File: src/rtl/rename_pkg.sv
// Shared rename-stage definitions: register-file sizes, tag typedefs and the
// capacity of the physical-register free list.
package rename_pkg;

    localparam int NUM_PHYS   = 32;
    localparam int NUM_ARCH   = 16;
    localparam int FREE_DEPTH = NUM_PHYS - NUM_ARCH;

    typedef logic [$clog2(NUM_PHYS)-1:0] PHYS_REG;
    typedef logic [$clog2(NUM_ARCH)-1:0] ARCH_REG;

endpackage

File: src/rtl/free_list_ptr.sv
// Wrapping pointer for the free list. Wraps by comparing against DEPTH-1 so
// the capacity does not have to be a power of two.
module free_list_ptr
    import rename_pkg::*;
#(
    parameter int DEPTH = FREE_DEPTH,
    parameter int PTR_W = (DEPTH > 1) ? $clog2(DEPTH) : 1
) (
    input  logic             clk,
    input  logic             reset,
    input  logic             inc,
    output logic [PTR_W-1:0] ptr
);

    // Advance on inc, returning to zero after the last entry
    always_ff @(posedge clk or negedge reset) begin
        if (!reset) begin
            ptr <= '0;
        end else if (inc) begin
            if (ptr == PTR_W'(DEPTH - 1)) ptr <= '0;
            else                          ptr <= ptr + PTR_W'(1);
        end
    end

endmodule

File: src/rtl/phys_free_list.sv
// Circular free list of physical register tags feeding the renamer.
// Head supplies the next tag to allocate; commit pushes released tags at tail.
// Optional feature: define FREELIST_DOUBLE_FREE_CHECK_EN to track which tags
// are held in the list and reject (and flag) a release of a tag already held.
module phys_free_list #(
    parameter int NUM_PHYS = rename_pkg::NUM_PHYS,
    parameter int NUM_ARCH = rename_pkg::NUM_ARCH,
    parameter int DEPTH    = NUM_PHYS - NUM_ARCH
) (
    input  logic                         clk,
    input  logic                         reset,
    input  logic                         alloc_req,
    output logic                         alloc_valid,
    output logic [$clog2(NUM_PHYS)-1:0]  alloc_tag,
    input  logic                         free_valid,
    input  logic [$clog2(NUM_PHYS)-1:0]  free_tag,
    output logic [$clog2(DEPTH+1)-1:0]   count,
    output logic                         double_free_err
);

    localparam int TAG_W = $clog2(NUM_PHYS);
    localparam int CNT_W = $clog2(DEPTH + 1);
    localparam int PTR_W = (DEPTH > 1) ? $clog2(DEPTH) : 1;

    logic [TAG_W-1:0] entries [DEPTH];
    logic [PTR_W-1:0] head;
    logic [PTR_W-1:0] tail;

    logic pop;
    logic push;
    logic tag_ok;
    logic full;
    logic dbl;
    logic overflow;

    // A pop can only happen while something is held; a request on empty is ignored
    assign alloc_valid = (count != '0);
    assign alloc_tag   = entries[head];
    assign pop         = alloc_req && alloc_valid;

    assign tag_ok   = ({1'b0, free_tag} < (TAG_W + 1)'(NUM_PHYS));
    assign full     = (count == CNT_W'(DEPTH));
    // Full is only a problem when no pop frees a slot in the same cycle
    assign overflow = free_valid && tag_ok && !dbl && full && !pop;
    assign push     = free_valid && tag_ok && !dbl && !overflow;

`ifdef FREELIST_DOUBLE_FREE_CHECK_EN
    logic [NUM_PHYS-1:0] in_list;
    logic                dbl_err_q;

    // A tag popped this cycle is no longer held, so freeing it again is legal
    assign dbl = free_valid && tag_ok && in_list[free_tag]
                 && !(pop && (alloc_tag == free_tag));

    // Membership vector: clear on pop first, then set on push
    always_ff @(posedge clk or negedge reset) begin
        if (!reset) begin
            for (int i = 0; i < NUM_PHYS; i++) begin
                in_list[i] <= (i >= NUM_ARCH);
            end
        end else begin
            if (pop && push && (alloc_tag == free_tag)) begin
                in_list[free_tag] <= 1'b1;
            end else begin
                if (pop)  in_list[alloc_tag] <= 1'b0;
                if (push) in_list[free_tag]  <= 1'b1;
            end
        end
    end

    // One-cycle registered pulse following a rejected double free
    always_ff @(posedge clk or negedge reset) begin
        if (!reset) dbl_err_q <= 1'b0;
        else        dbl_err_q <= dbl;
    end

    assign double_free_err = dbl_err_q;
`else
    assign dbl             = 1'b0;
    assign double_free_err = 1'b0;
`endif

    free_list_ptr #(.DEPTH(DEPTH), .PTR_W(PTR_W)) u_head (
        .clk   (clk),
        .reset (reset),
        .inc   (pop),
        .ptr   (head)
    );

    free_list_ptr #(.DEPTH(DEPTH), .PTR_W(PTR_W)) u_tail (
        .clk   (clk),
        .reset (reset),
        .inc   (push),
        .ptr   (tail)
    );

    // Storage: reset holds every unmapped tag in ascending order; pushes write at tail
    always_ff @(posedge clk or negedge reset) begin
        if (!reset) begin
            for (int i = 0; i < DEPTH; i++) begin
                entries[i] <= TAG_W'(NUM_ARCH + i);
            end
        end else if (push) begin
            entries[tail] <= free_tag;
        end
    end

    // Occupancy: unchanged when a pop and a push land together
    always_ff @(posedge clk or negedge reset) begin
        if (!reset) begin
            count <= CNT_W'(DEPTH);
        end else if (pop && !push) begin
            count <= count - CNT_W'(1);
        end else if (push && !pop) begin
            count <= count + CNT_W'(1);
        end
    end

    // Flag pushes that are dropped because they can never be legal
    always_ff @(posedge clk) begin
        if (reset) begin
            assert (!(free_valid && !tag_ok))
                else $error("phys_free_list: free_tag %0d out of range", free_tag);
            assert (!overflow)
                else $error("phys_free_list: push into full list dropped");
        end
    end

endmodule

File: config.mk
export PLATFORM = asap7
export DESIGN_NAME = phys_free_list
export DESIGN_NICKNAME = d
export VERILOG_FILES = /design/src/rtl/rename_pkg.sv /design/src/rtl/free_list_ptr.sv /design/src/rtl/phys_free_list.sv
export SDC_FILE = /design/constraint.sdc
export NUM_CORES = 1
export LEC_CHECK = 0
export BUFFER_PORTS_ARGS = -buffer_cell BUFx3_ASAP7_75t_R
export CAP_MARGIN = 0
export CORE_MARGIN = 2
export CORE_UTILIZATION = 60
export CORNER = TC
export CTS_BUF_LIST = BUFx4_ASAP7_75t_R BUFx8_ASAP7_75t_R
export CTS_CLUSTER_DIAMETER = 8
export CTS_CLUSTER_SIZE = 16
export DETAILED_ROUTE_END_ITERATION = 7
export GPL_TIMING_DRIVEN = 0
export PLACE_DENSITY = 0.8
export REMOVE_ABC_BUFFERS = 1
export SYNTH_ARGS = -nofsm -noshare
export SYNTH_HDL_FRONTEND = slang
export SYNTH_SLANG_ARGS = --single-unit
File: constraint.sdc
# times in ps, capacitances in fF
create_clock -name clk -period 480 [get_ports clk]
set_clock_uncertainty 15 [all_clocks]
set_input_delay 96 -clock clk [delete_from_list [all_inputs] [get_ports clk]]
set_output_delay 96 -clock clk [all_outputs]
set_load 2 [all_outputs]
# Word-level counts from Yosys, hierarchy flattened
# Index checks and enable logic that the tools add are counted.
# totals
register_bits	93
latch_bits	0
ram_bits	0
mem_bits_ro	0
memories	0
# classes
n_addsub	4
multipliers	0
div_mod_pow	0
order_cmp	3
eq_ne	3
shifts	0
mux	10
n_bitwise	2
n_reduce_logical	12
# op_table
operator	n
bitwise mux 80 bit	1
2-to-1 mux 5 bit	5
binary-select mux 5 bit (select 4 bit)	1
demux 5 bit (select 4 bit)	1
>= comparator 5 bit (second input constant)	2
NOT 4 -> 5 bit	2
adder 4 x 1 -> 4 bit (second input constant)	2
equality test 4 bit (second input constant)	2
2-to-1 mux 4 bit	2
logical AND 1 bit	7
adder 5 x 1 -> 5 bit (second input constant)	1
equality test 5 bit (second input constant)	1
< comparator 5 x 1 -> 1 bit (second input constant)	1
nonzero test 5 bit	1
subtractor 5 x 1 -> 5 bit (second input constant)	1
logical NOT 1 bit	3
nonzero test 2 bit	1

# Logic depth before layout (Yosys ltp)
# Gate-level depths: netlist of the first run.
# depth
depth_word	9
ltp_mapped	10
depth_no_buf	9

# Modules after synthesis
# From an unflattened synthesis of the first run, not the netlist that was laid out.
# unflattened
cells_unflattened	539
hier_area_um2	75.029
# modules_own_cells
module	n_inst	cells_per_inst	area_per_inst_um2	seq_area_each_um2
phys_free_list	1	505	69.576	32.222
free_list_ptr	2	17	2.726	1.516

# Worst setup path after synthesis of the first run
# No wires, ideal clock.
# synth_timing
path_type	register to register
startpoint	reg count[0]
endpoint	reg count[4]
setup_time_ps	27.5
t_arrival_ps	337.1
path_slack_ps	100.4
stages_incl_launch_ff	11
cell_sequence	DFFASRHQNx1 > AND4x1 > BUFx6f > AO21x1 > OR2x6 > INVx4 > FAx1 > INVx1 > OR5x1 > AO22x1 > XNOR2x1
# synth_via
elab_chain_len	9
word_cells_on_any_way	16
cone_classes	add/sub: 2; eq/ne: 1; mux: 2; reduce/logical: 11
# synth_rtl
item	line_no	rtl
start, declared	phys_free_list.sv:17	output logic [$clog2(DEPTH+1)-1:0] count,
start signal, assigned	phys_free_list.sv:111	count <= CNT_W'(DEPTH);
start signal, assigned	phys_free_list.sv:113	count <= count - CNT_W'(1);
start signal, assigned	phys_free_list.sv:115	count <= count + CNT_W'(1);
branches (longest 9 deep; another with adder 5 x 1 -> 5 bit)	-	
# Several ways; the timed one is not identified. The select of a mux whose other input is x is not followed.
# A chain may end at the register's enable or synchronous reset.

# Worst setup path in the final report of the first run
# layout_timing
startpoint	reg u_head.ptr[0]
endpoint	out alloc_tag[2]
# layout_via
elab_chain_len	4
# layout_rtl
item	line_no	rtl
start, declared	free_list_ptr.sv:12	output logic [PTR_W-1:0] ptr
start signal, assigned	free_list_ptr.sv:21	else ptr <= ptr + PTR_W'(1);
NOT 4 -> 5 bit (implied by the code)	phys_free_list.sv:38	assign alloc_tag = entries[head];
binary-select mux 5 bit (select 4 bit)	phys_free_list.sv:38	
2-to-1 mux 5 bit (implied by the code) (2 in a row)	phys_free_list.sv:38	
end, declared	phys_free_list.sv:14	output logic [$clog2(NUM_PHYS)-1:0] alloc_tag,
# Every way passes these cells. The select of a mux whose other input is x is not followed.

==> impl_results.md, run 1 <==
* Status: completed
* Final antenna-violating net count at 0
* Initial Util at 61.5%
* Period Utilization, post-route at 96.8%
* Tot GR Track Use at about 7.7%
* Port Buffers at 19
* Seq/Total Area, Yosys at 48.4%
* Num rows at 40
* Max Root-Sink Buffers at 2
* Reg clk slew, reported paths at 25 ps
* Final slew viol count at 0
* DP HPWL at between 1 and 1.5 mm
* Wire length on M4 at 139 um
* Final Util at 69.5%
* Drt first-iter violations at 143
* Crit path launch type: register
* Main combinational cell family by area after synthesis: simple AND/OR/NAND/NOR gates
* Setup ws final at about 15 ps
* Slew HR at 24.7%
* Syn Area/Cell at 0.144 sq um
* Final TNS setup at 0 ps
* CTS tree: built
* Wire length per cell at about 2.0 um
* Min-Delay Path Class: input port to async pin
* First-pass GRT wire length at 2.29 mm
* Die Width at 15.0 um
* Cell variety after synth at 34
* Nets at 623
* Die extent in y at ~15 um
* RSZ-0062 raised after global routing: false
* Post-layout minimum cycle time at 465 ps
* Worst Path Max Fanout at 19
* DRC viols at 0
* Mapped cell area at 72.8 sq um
* Worst setup path category: register to output pin
* Leak pwr at 51.8 nW
* Root buffer cell: BUFx4
* WL M3 at roughly 740 um
* Placed instance count at approximately 680
* Reg-to-Reg Start: count[0]
* Xor and xnor area share after synthesis at 2.26%
* # diodes at 0
* Simple logic cell fraction of the synthesized area at approximately a quarter
* Max-Cap Viols at 0
* Drt first pass iters at 3
* I/O pins at 21
* Yosys reg bits at 93
* CTS Hold Bufs at 0
* Synthesis warning total at 1
* Fillcell total at around 650
* Syn-to-layout area delta at 13.1%
* Via count at around 4800
* Syn Inst Count at 507
* Dominant synthesized flop cell: DFFASRHQNx1
* Vias in the first global route at between 4000 and 5000
* Adder-cell share of the synthesized area at 0.280%
* H-tree Lvls at 3
* Total clock buffers created by CTS at 9
* Share of layout cells above drive strength 1 at 24.6%
* Final setup violation count at 0
* Avg Vias per Cell at 6.93
* Placer Congestion at 0.556
* Worst-Skew Late Latency at between 60 and 70 ps
* M2 wire length at about 490 um
* PwrDens at 15300 nW/um^2
* Post-synth ARST share at 100%
* Die area at about 230 sq um
* Max Freq at 2150 MHz
* Crit path from: u_head.ptr[0]
* Commonest cells after routing, fill and taps aside: DFFASRHQNx1 (93), TIEHIx1 (93), NAND2x1 (89)
* Final Hold Fails at 0
* Worst Path Required at 369 ps
* Non-filler cells, final at 697
* Post-synthesis compound-gate area fraction at 19.4%
* Pre-CTS setup slack at between 50 and 60 ps
* Maximum vdd drop at 7.42 mV
* Remaining Overflow, GRT at 0
* Setup crit end kind: output pin
* Final wirelength at around 1.4 mm
* Top Metal Used: M5
* CP Data Arrival Time at 354 ps
* Largest net degree at the start of global routing at 29
* Core ar. at 118 sq um
* # clock sinks at 93
* Slew @ Worst Pin at 241 ps
-- routing by layer --
| layer | global-route usage, % | vias up |
|---|---|---|
| M1 | - | 1802 |
| M2 | 17.7 | 2701 |
| M3 | 16.1 | 294 |
| M4 | 1.59 | 30 |
| M5 | 1.94 | 0 |
| M6 | 0 | 0 |
| M7 | 0 | - |
-- path summary, 6_finish.rpt --
check / depth (start not counted) / slack [ps] / endpoint
worst min-delay path: 1 / 19 / entries[32]
worst max-delay path: 8 / 15 / alloc_tag[2]
worst max register to register: 4 / 56 / entries[50]
worst min register to register: 1 / 42 / entries[55]
max in group asynchronous: 3 / 308 / entries[61]
min in group clk: 1 / 42 / entries[55]
-- worst max-delay path: stages, from the launching register on --
cell and delay [ps]:
DFFASRHQNx1 63, BUFx6f 25, BUFx10 28, INVx3 36, NAND2x1 15, AO32x1 38
OR3x1 31, AO21x1 23, BUFx3 20
-- final cells by class --
type	count	area [sq um]	share of cell area [%]
clock inverters	2	0.117	0.142
inverters	45	2.04	2.48
repair buffers	32	3.97	4.82
multi-input cells	338	33.1	40.2
flip-flops and latches	93	35.3	42.8
clock buffers	13	1.40	1.70
tie cells	94	4.11	4.99
well taps	80	2.33	2.83
-- sequential cells by signal (all words and copies together), names as in the netlist --
signal      count
count           5
entries        80
u_head.ptr      4
u_tail.ptr      4
-- stage by stage --
step                cell area (sq um)  hold WS, ps  total power [mW]
floorplan                        74.5         40.6              1.00
global placement                 78.5         42.4              1.11
detailed placement               80.3         43.4              1.13
CTS                              82.4         18.0              1.26
global route                     82.3         14.1              1.31
finish                           82.3         18.6              1.26
-- report_power, final --
group / internal [mW] / switching, mW
clock: 0.0528 / 0.0712
sequential: 0.400 / 0.101
combinational: 0.338 / 0.296
-- cell families (layout without fill, tap and decap cells) --
group	Yosys count	after routing
other cells	2	94
simple gates	190	190
flops	93	93
compound gates	137	137
xor+xnor	10	10
fa+ha+maj	1	1
buf+inv	74	92
-- cell usage after synthesis (3+ instances only) --
cell | number | share of area, %
AND3x1 | 20 | 2.4
OR2x2 | 4 | 0.48
BUFx3 | 6 | 0.72
AO21x1 | 43 | 5.2
OAI21x1 | 3 | 0.48
OA211x2 | 16 | 2.6
NOR2x1 | 42 | 5.0
AO33x2 | 4 | 0.80
INVx1 | 43 | 2.6
OA21x2 | 40 | 5.6
XNOR2x2 | 7 | 1.5
BUFx2 | 21 | 2.1
AND4x1 | 5 | 0.70
AND2x2 | 9 | 1.1
XNOR2x1 | 3 | 0.72
AO32x1 | 8 | 1.3
NAND2x1 | 89 | 11
OR4x1 | 8 | 1.1
DFFASRHQNx1 | 93 | 48
OR3x1 | 7 | 0.84
AO21x2 | 19 | 2.7
-- what timing repair did --
item	in CTS	in global routing
setup buffers	4	2
setup endpoints to repair	5	5
resized for setup	1	1
pin swaps	0	0
cloned	0	0
No activity file was read; power rests on OpenSTA's default activity.
==> run 2, diff against run 1 <==
--- a/config.mk
+++ b/config.mk
@@ -17,6 +17,7 @@
 export GPL_TIMING_DRIVEN = 0
 export PLACE_DENSITY = 0.8
 export REMOVE_ABC_BUFFERS = 1
+export SETUP_SLACK_MARGIN = 50.0
 export SYNTH_ARGS = -nofsm -noshare
 export SYNTH_HDL_FRONTEND = slang
 export SYNTH_SLANG_ARGS = --single-unit
==> impl_results.md, run 2 (synthesized netlist as in run 1, its figures left out) <==
* H-tree Lvls at 3
* DRC viols at 0
* Leak pwr at between 50 and 60 nW
* Slew HR at 68.4%
* DP HPWL at approximately 1 mm
* Worst Path Max Fanout at 6
* Via count at between 4000 and 5000
* Placer Congestion at 0.556
* Remaining Overflow, GRT at 0
* Setup crit end kind: output pin
* Worst Path Required at 369 ps
* Port Buffers at 19
* Vias in the first global route at 4589
* Crit path launch type: register
* WL M3 at 750 um
* Final Hold Fails at 0
* CP Data Arrival Time at 345 ps
* Max reg flops at 80
* Die Width at 15.0 um
* Tot Pwr at roughly 1.3 mW
* Largest net degree at the start of global routing at 29
* Die area at around 230 sq um
* Net Sw Power at around 0.48 mW
* Fillcell total at 621
* Drt first-iter violations at 134
* Avg Vias per Cell at 6.99
* # clock sinks at 93
* Nets at 633
* Max incr delay on CP at ~63 ps
* First-pass GRT wire length at 2.32 mm
* P_int at 0.826 mW
* Max Root-Sink Buffers at 2
* Wire length per cell at around 2 um
* Share of layout cells above drive strength 1 at between 20% and 30%
* Final antenna-violating net count at 0
* # diodes at 0
* Switch share at 36.7%
* Post-route cell area at 84.2 sq um
* Reg clk slew, reported paths at between 20 and 30 ps
* Setup ws final at around 24 ps
* Initial Util at 61.5%
* RSZ-0062 raised after global routing: true
* Reg power frac at a little under two fifths
* Period Utilization, post-route at ~95%
* Post-layout minimum cycle time at 456 ps
* Maximum vdd drop at 7.68 mV
* Num rows at 40
* Max Freq at between 2000 and 2500 MHz
* Core ar. at 118 sq um
* Top flop regs: entries: 80 flops, count: 5 flops
* Status: completed
* Final wirelength at 1.42 mm
* Root buffer cell: BUFx4
* Gate power share at 52.1%
* Tot GR Track Use at 7.78%
* Final slew viol count at 0
* Syn-to-layout area delta at 15.6%
* Worst-Skew Late Latency at 65 ps
* Worst setup path category: register to output pin
* Clock share of power at under 10%
* Max-Cap Viols at 0
* Cell Chain, Critical Path: BUFx6f -> BUFx12f -> BUFx12f -> BUFx12f -> OA21x2 -> AO32x1 -> OR3x1 -> AO21x1 -> BUFx3
* Pre-CTS setup slack at 57.5 ps
* Drt first pass iters at 2
* I/O pins at 21
* Min-Delay Path Class: input port to async pin
* CP max-delay cell: DFFASRHQNx1
* Total clock buffers created by CTS at 9
* DP Area at between 80 and 90 sq um
* Commonest cells after routing, fill and taps aside: DFFASRHQNx1 (93), TIEHIx1 (93), NAND2x1 (89)
* Wire length on M4 at between 150 and 200 um
* Largest Register: entries
* M2 wire length at 482 um
* PwrDens at 15500 nW/um^2
* Final setup violation count at 0
* CTS tree: built
* Die extent in y at 15.0 um
* Most used cell, CP: BUFx12f
* Slew @ Worst Pin at 101 ps
==> run 2: cell types whose count changed in the layout (fill, tap and decap cells not counted), sizes merged <==
| cell | before | now |
|---|---|---|
| BUF | 45 | 55 |
==> run 2: power by group through the flow <==
stage               Sequential [mW]  Clock [mW]  Combinational, mW
floorplan                     0.525           0              0.477
global placement              0.540           0              0.570
detailed placement            0.516           0              0.611
CTS                           0.502       0.124              0.660
global route                  0.509       0.132              0.711
finish                        0.502       0.124              0.680
==> run 2: stage by stage <==
stage / cells / setup TNS, ps / util [%] / hold WS, ps
final: 707 / 0 / 71.1 / 18.3
after global routing: 707 / 0 / 71.1 / 14.0
after CTS: 701 / 0 / 70.4 / 18.0
after detailed placement: 677 / 0 / 67.8 / 43.4
after global placement: 669 / -1193 / 66.3 / 42.4
after floorplan: 570 / -623 / - / 40.6
==> run 2: critical path, delay by kind of cell (launching register included) <==
kind / cells / cell delay, ps
compound gates: 3 / 81
buf+inv: 5 / 100
flops: 1 / 63
simple gates: 1 / 32
==> run 2: layout make-up <==
| cell class | instances | area, sq um | area share [%] |
|---|---|---|---|
| multi-input cells | 338 | 33.1 | 39.3 |
| tie cells | 94 | 4.11 | 4.89 |
| repair buffers | 42 | 5.76 | 6.84 |
| clock inverters | 2 | 0.117 | 0.139 |
| inverters | 45 | 2.08 | 2.48 |
| flip-flops and latches | 93 | 35.3 | 41.9 |
| clock buffers | 13 | 1.40 | 1.66 |
| well taps | 80 | 2.33 | 2.77 |
==> run 2: path summary, 6_finish.rpt <==
path | start | to | slack [ps] | cells past startpoint
min in group clk | entries[55] | entries[55] | 42 | 1
setup / recovery | u_head.ptr[0] | alloc_tag[2] | 24 | 9
max in group asynchronous | reset | entries[61] | 309 | 3
hold / removal | reset | entries[32] | 18 | 1
hold reg to reg | entries[55] | entries[55] | 42 | 1
setup reg to reg | count[0] | count[4] | 70 | 9
==> run 2: repair_timing <==
| action | CTS | global route |
|---|---|---|
| gates resized for setup | 7 | 3 |
| cloned | 1 | 1 |
| hold buffers | 0 | 0 |
| setup buffers | 8 | 5 |
| pin swaps | 3 | 4 |
| endpoints found under the setup margin | 5 | 10 |
==> run 2: per-layer routing <==
metal  up-vias  global-route usage [%]  part of all wire (%)
M2        2736                    17.9                    34
M1        1822                       -                     -
M5           0                    1.94                   1.9
M7           -                       0                     0
M4          30                    1.59                    11
M6           0                       0                     0
M3         351                    16.4                    53
==> run 3, diff against run 2 <==
==> constraint.sdc (replaced) <==
# times in ps, capacitances in fF
create_clock -name clk -period 480 [get_ports clk]
set_clock_uncertainty 15 [all_clocks]
set_input_delay 24 -clock clk [delete_from_list [all_inputs] [get_ports clk]]
set_output_delay 24 -clock clk [all_outputs]
set_load 2 [all_outputs]
==> impl_results.md, run 3 (synthesized netlist as in run 1, its figures left out) <==
* Post-route cell area at 84.2 sq um
* Drt first pass iters at 4
* Die Width at 15.0 um
* CP Data Arrival Time at roughly 440 ps
* Tot GR Track Use at 8.09%
* PwrDens at 15100 nW/um^2
* Total clock buffers created by CTS at 9
* Final antenna-violating net count at 0
* Fillcell total at 632
* Largest Register: entries
* Worst setup path category: register to register
* Leak pwr at 53.8 nW
* Reg-to-Reg Start: count[0]
* Final slew viol count at 0
* Share of layout cells above drive strength 1 at 27.5%
* Slew @ Worst Pin at 106 ps
* Maximum vdd drop at 7.41 mV
* I/O pins at 21
* Syn-to-layout area delta at 15.6%
* Pre-CTS setup slack at 66.3 ps
* Port Buffers at 19
* Top flop regs: entries: 80 flops, count: 5 flops
* Reg2reg setup slack at between 60 and 70 ps
* Wire length per cell at roughly 2 um
* Worst-Skew Late Latency at 65 ps
* Via count at around 5000
* Largest net degree at the start of global routing at 29
* Final setup violation count at 0
* # clock sinks at 93
* Root buffer cell: BUFx4
* Die extent in y at 15.0 um
* Avg Vias per Cell at about 7
* Min-Delay Path Class: input port to async pin
* Placer Congestion at 0.556
* Reg clk slew, reported paths at 25 ps
* Post-layout minimum cycle time at 413 ps
* Status: completed
* Slew HR at 66.9%
* Max reg flops at 80
* Num rows at 40
* Setup crit end kind: register
* DRC viols at 0
* Remaining Overflow, GRT at 0
* Worst Path Max Fanout at 9
* Nets at 647
* H-tree Lvls at 3
* Final Hold Fails at 0
* CP max-delay cell: DFFASRHQNx1
* Max Root-Sink Buffers at 2
* Crit path to: count[4]
* First-pass GRT wire length at approximately 2.4 mm
* Final wirelength at 1.48 mm
* Crit path from: count[0]
* Worst r2r path cells at 9
* Worst Path Required at 512 ps
* Vias in the first global route at about 4600
* Max-Cap Viols at 0
* Worst hold slack at 2.93 ps
* Period Utilization, post-route at 86.0%
* Commonest cells after routing, fill and taps aside: DFFASRHQNx1 (93), TIEHIx1 (93), NAND2x1 (89)
* Crit path launch type: register
* Die area at 225 sq um
* DP HPWL at between 1 and 1.5 mm
* RR Endpoint: count[4]
* Core ar. at 118 sq um
* DP Area at 80.3 sq um
* Initial Util at 61.5%
* RSZ-0062 raised after global routing: false
* Cell Chain, Critical Path: AND4x1 -> AO21x1 -> OR2x6 -> INVx4 -> FAx1 -> INVx1 -> OR5x1 -> AO22x1 -> XNOR2x1
* CTS tree: built
* # diodes at 0
* Max Freq at around 2400 MHz
* Drt first-iter violations at about 150
* Setup ws final at approximately 67 ps
* Max incr delay on CP at 76 ps
## run 3: cell count changes in the layout (fill, tap and decap cells not counted)
cell / before / now
BUFx2: 0 / 20
BUFx4: 13 / 12
INVx2: 2 / 3
BUFx10: 1 / 2
BUFx4f: 1 / 0
INVx6: 1 / 0
BUFx3: 25 / 26
BUFx6f: 6 / 5
BUFx12f: 5 / 0
## run 3: critical path, delay by kind of cell (launching register included)
| kind | cells | cell delay [ps] |
|---|---|---|
| and+or+nand+nor | 3 | 147 |
| AOI/OAI and AO/OA | 2 | 78 |
| DFF | 1 | 76 |
| adders and majority gates | 1 | 39 |
| buffers and inverters | 2 | 24 |
| xor gates and xnor gates | 1 | 14 |
## run 3: final cells by class
| cell class | count | area, sq um | share of cell area [%] |
|---|---|---|---|
| clock buffers | 13 | 1.40 | 1.66 |
| clock inverters | 2 | 0.117 | 0.139 |
| inverters | 45 | 2.03 | 2.41 |
| multi-input cells | 338 | 33.1 | 39.3 |
| flip-flops and latches | 93 | 35.3 | 41.9 |
| well taps | 80 | 2.33 | 2.77 |
| tie cells | 94 | 4.11 | 4.88 |
| repair buffers | 56 | 5.83 | 6.93 |
## run 3: power by group
part,switching (mW),internal [mW],total [mW]
Combinational,0.301,0.346,0.647
Sequential,0.101,0.400,0.502
Clock,0.0710,0.0528,0.124
## run 3: layer usage
layer | share of wire, % | vias up | routed length, um | global-route usage, %
M3 | 52 | 379 | 770 | 17.0
M1 | - | 1850 | - | -
M7 | 0 | - | 0 | 0
M4 | 12 | 36 | 185 | 1.84
M2 | 33 | 2773 | 493 | 18.5
M5 | 2.1 | 0 | 31 | 2.03
M6 | 0 | 0 | 0 | 0
## run 3: worst min path at each step
| stage | startpoint | endpoint | slack, ps | cells after the start |
|---|---|---|---|---|
| floorplan | reset | count[4] | -18 | 0 |
| global placement | entries[55] | entries[55] | 42 | 1 |
| detailed placement | reset | entries[32] | 20 | 1 |
| CTS | reset | entries[37] | 1 | 5 |
| global route | reset | entries[37] | 0.3 | 5 |
| finish | reset | entries[31] | 3 | 5 |
## run 3: per-stage QoR
step | util, % | cells | total power [mW] | setup TNS (ps)
2_1_floorplan | - | 570 | 1.00 | -263
3_3_place_gp | 66.3 | 669 | 1.11 | -833
3_5_place_dp | 67.8 | 677 | 1.13 | 0
4_1_cts | 70.3 | 712 | 1.25 | 0
5_1_grt | 71.1 | 721 | 1.32 | 0
6_report | 71.1 | 721 | 1.27 | 0
## run 3: timing repair
action                                 in CTS  in global routing
setup buffers                               0                  9
hold buffers                               20                  0
gates resized for setup                     0                  0
setup endpoints to repair                   0                 10
endpoints found under the hold margin     149                  0
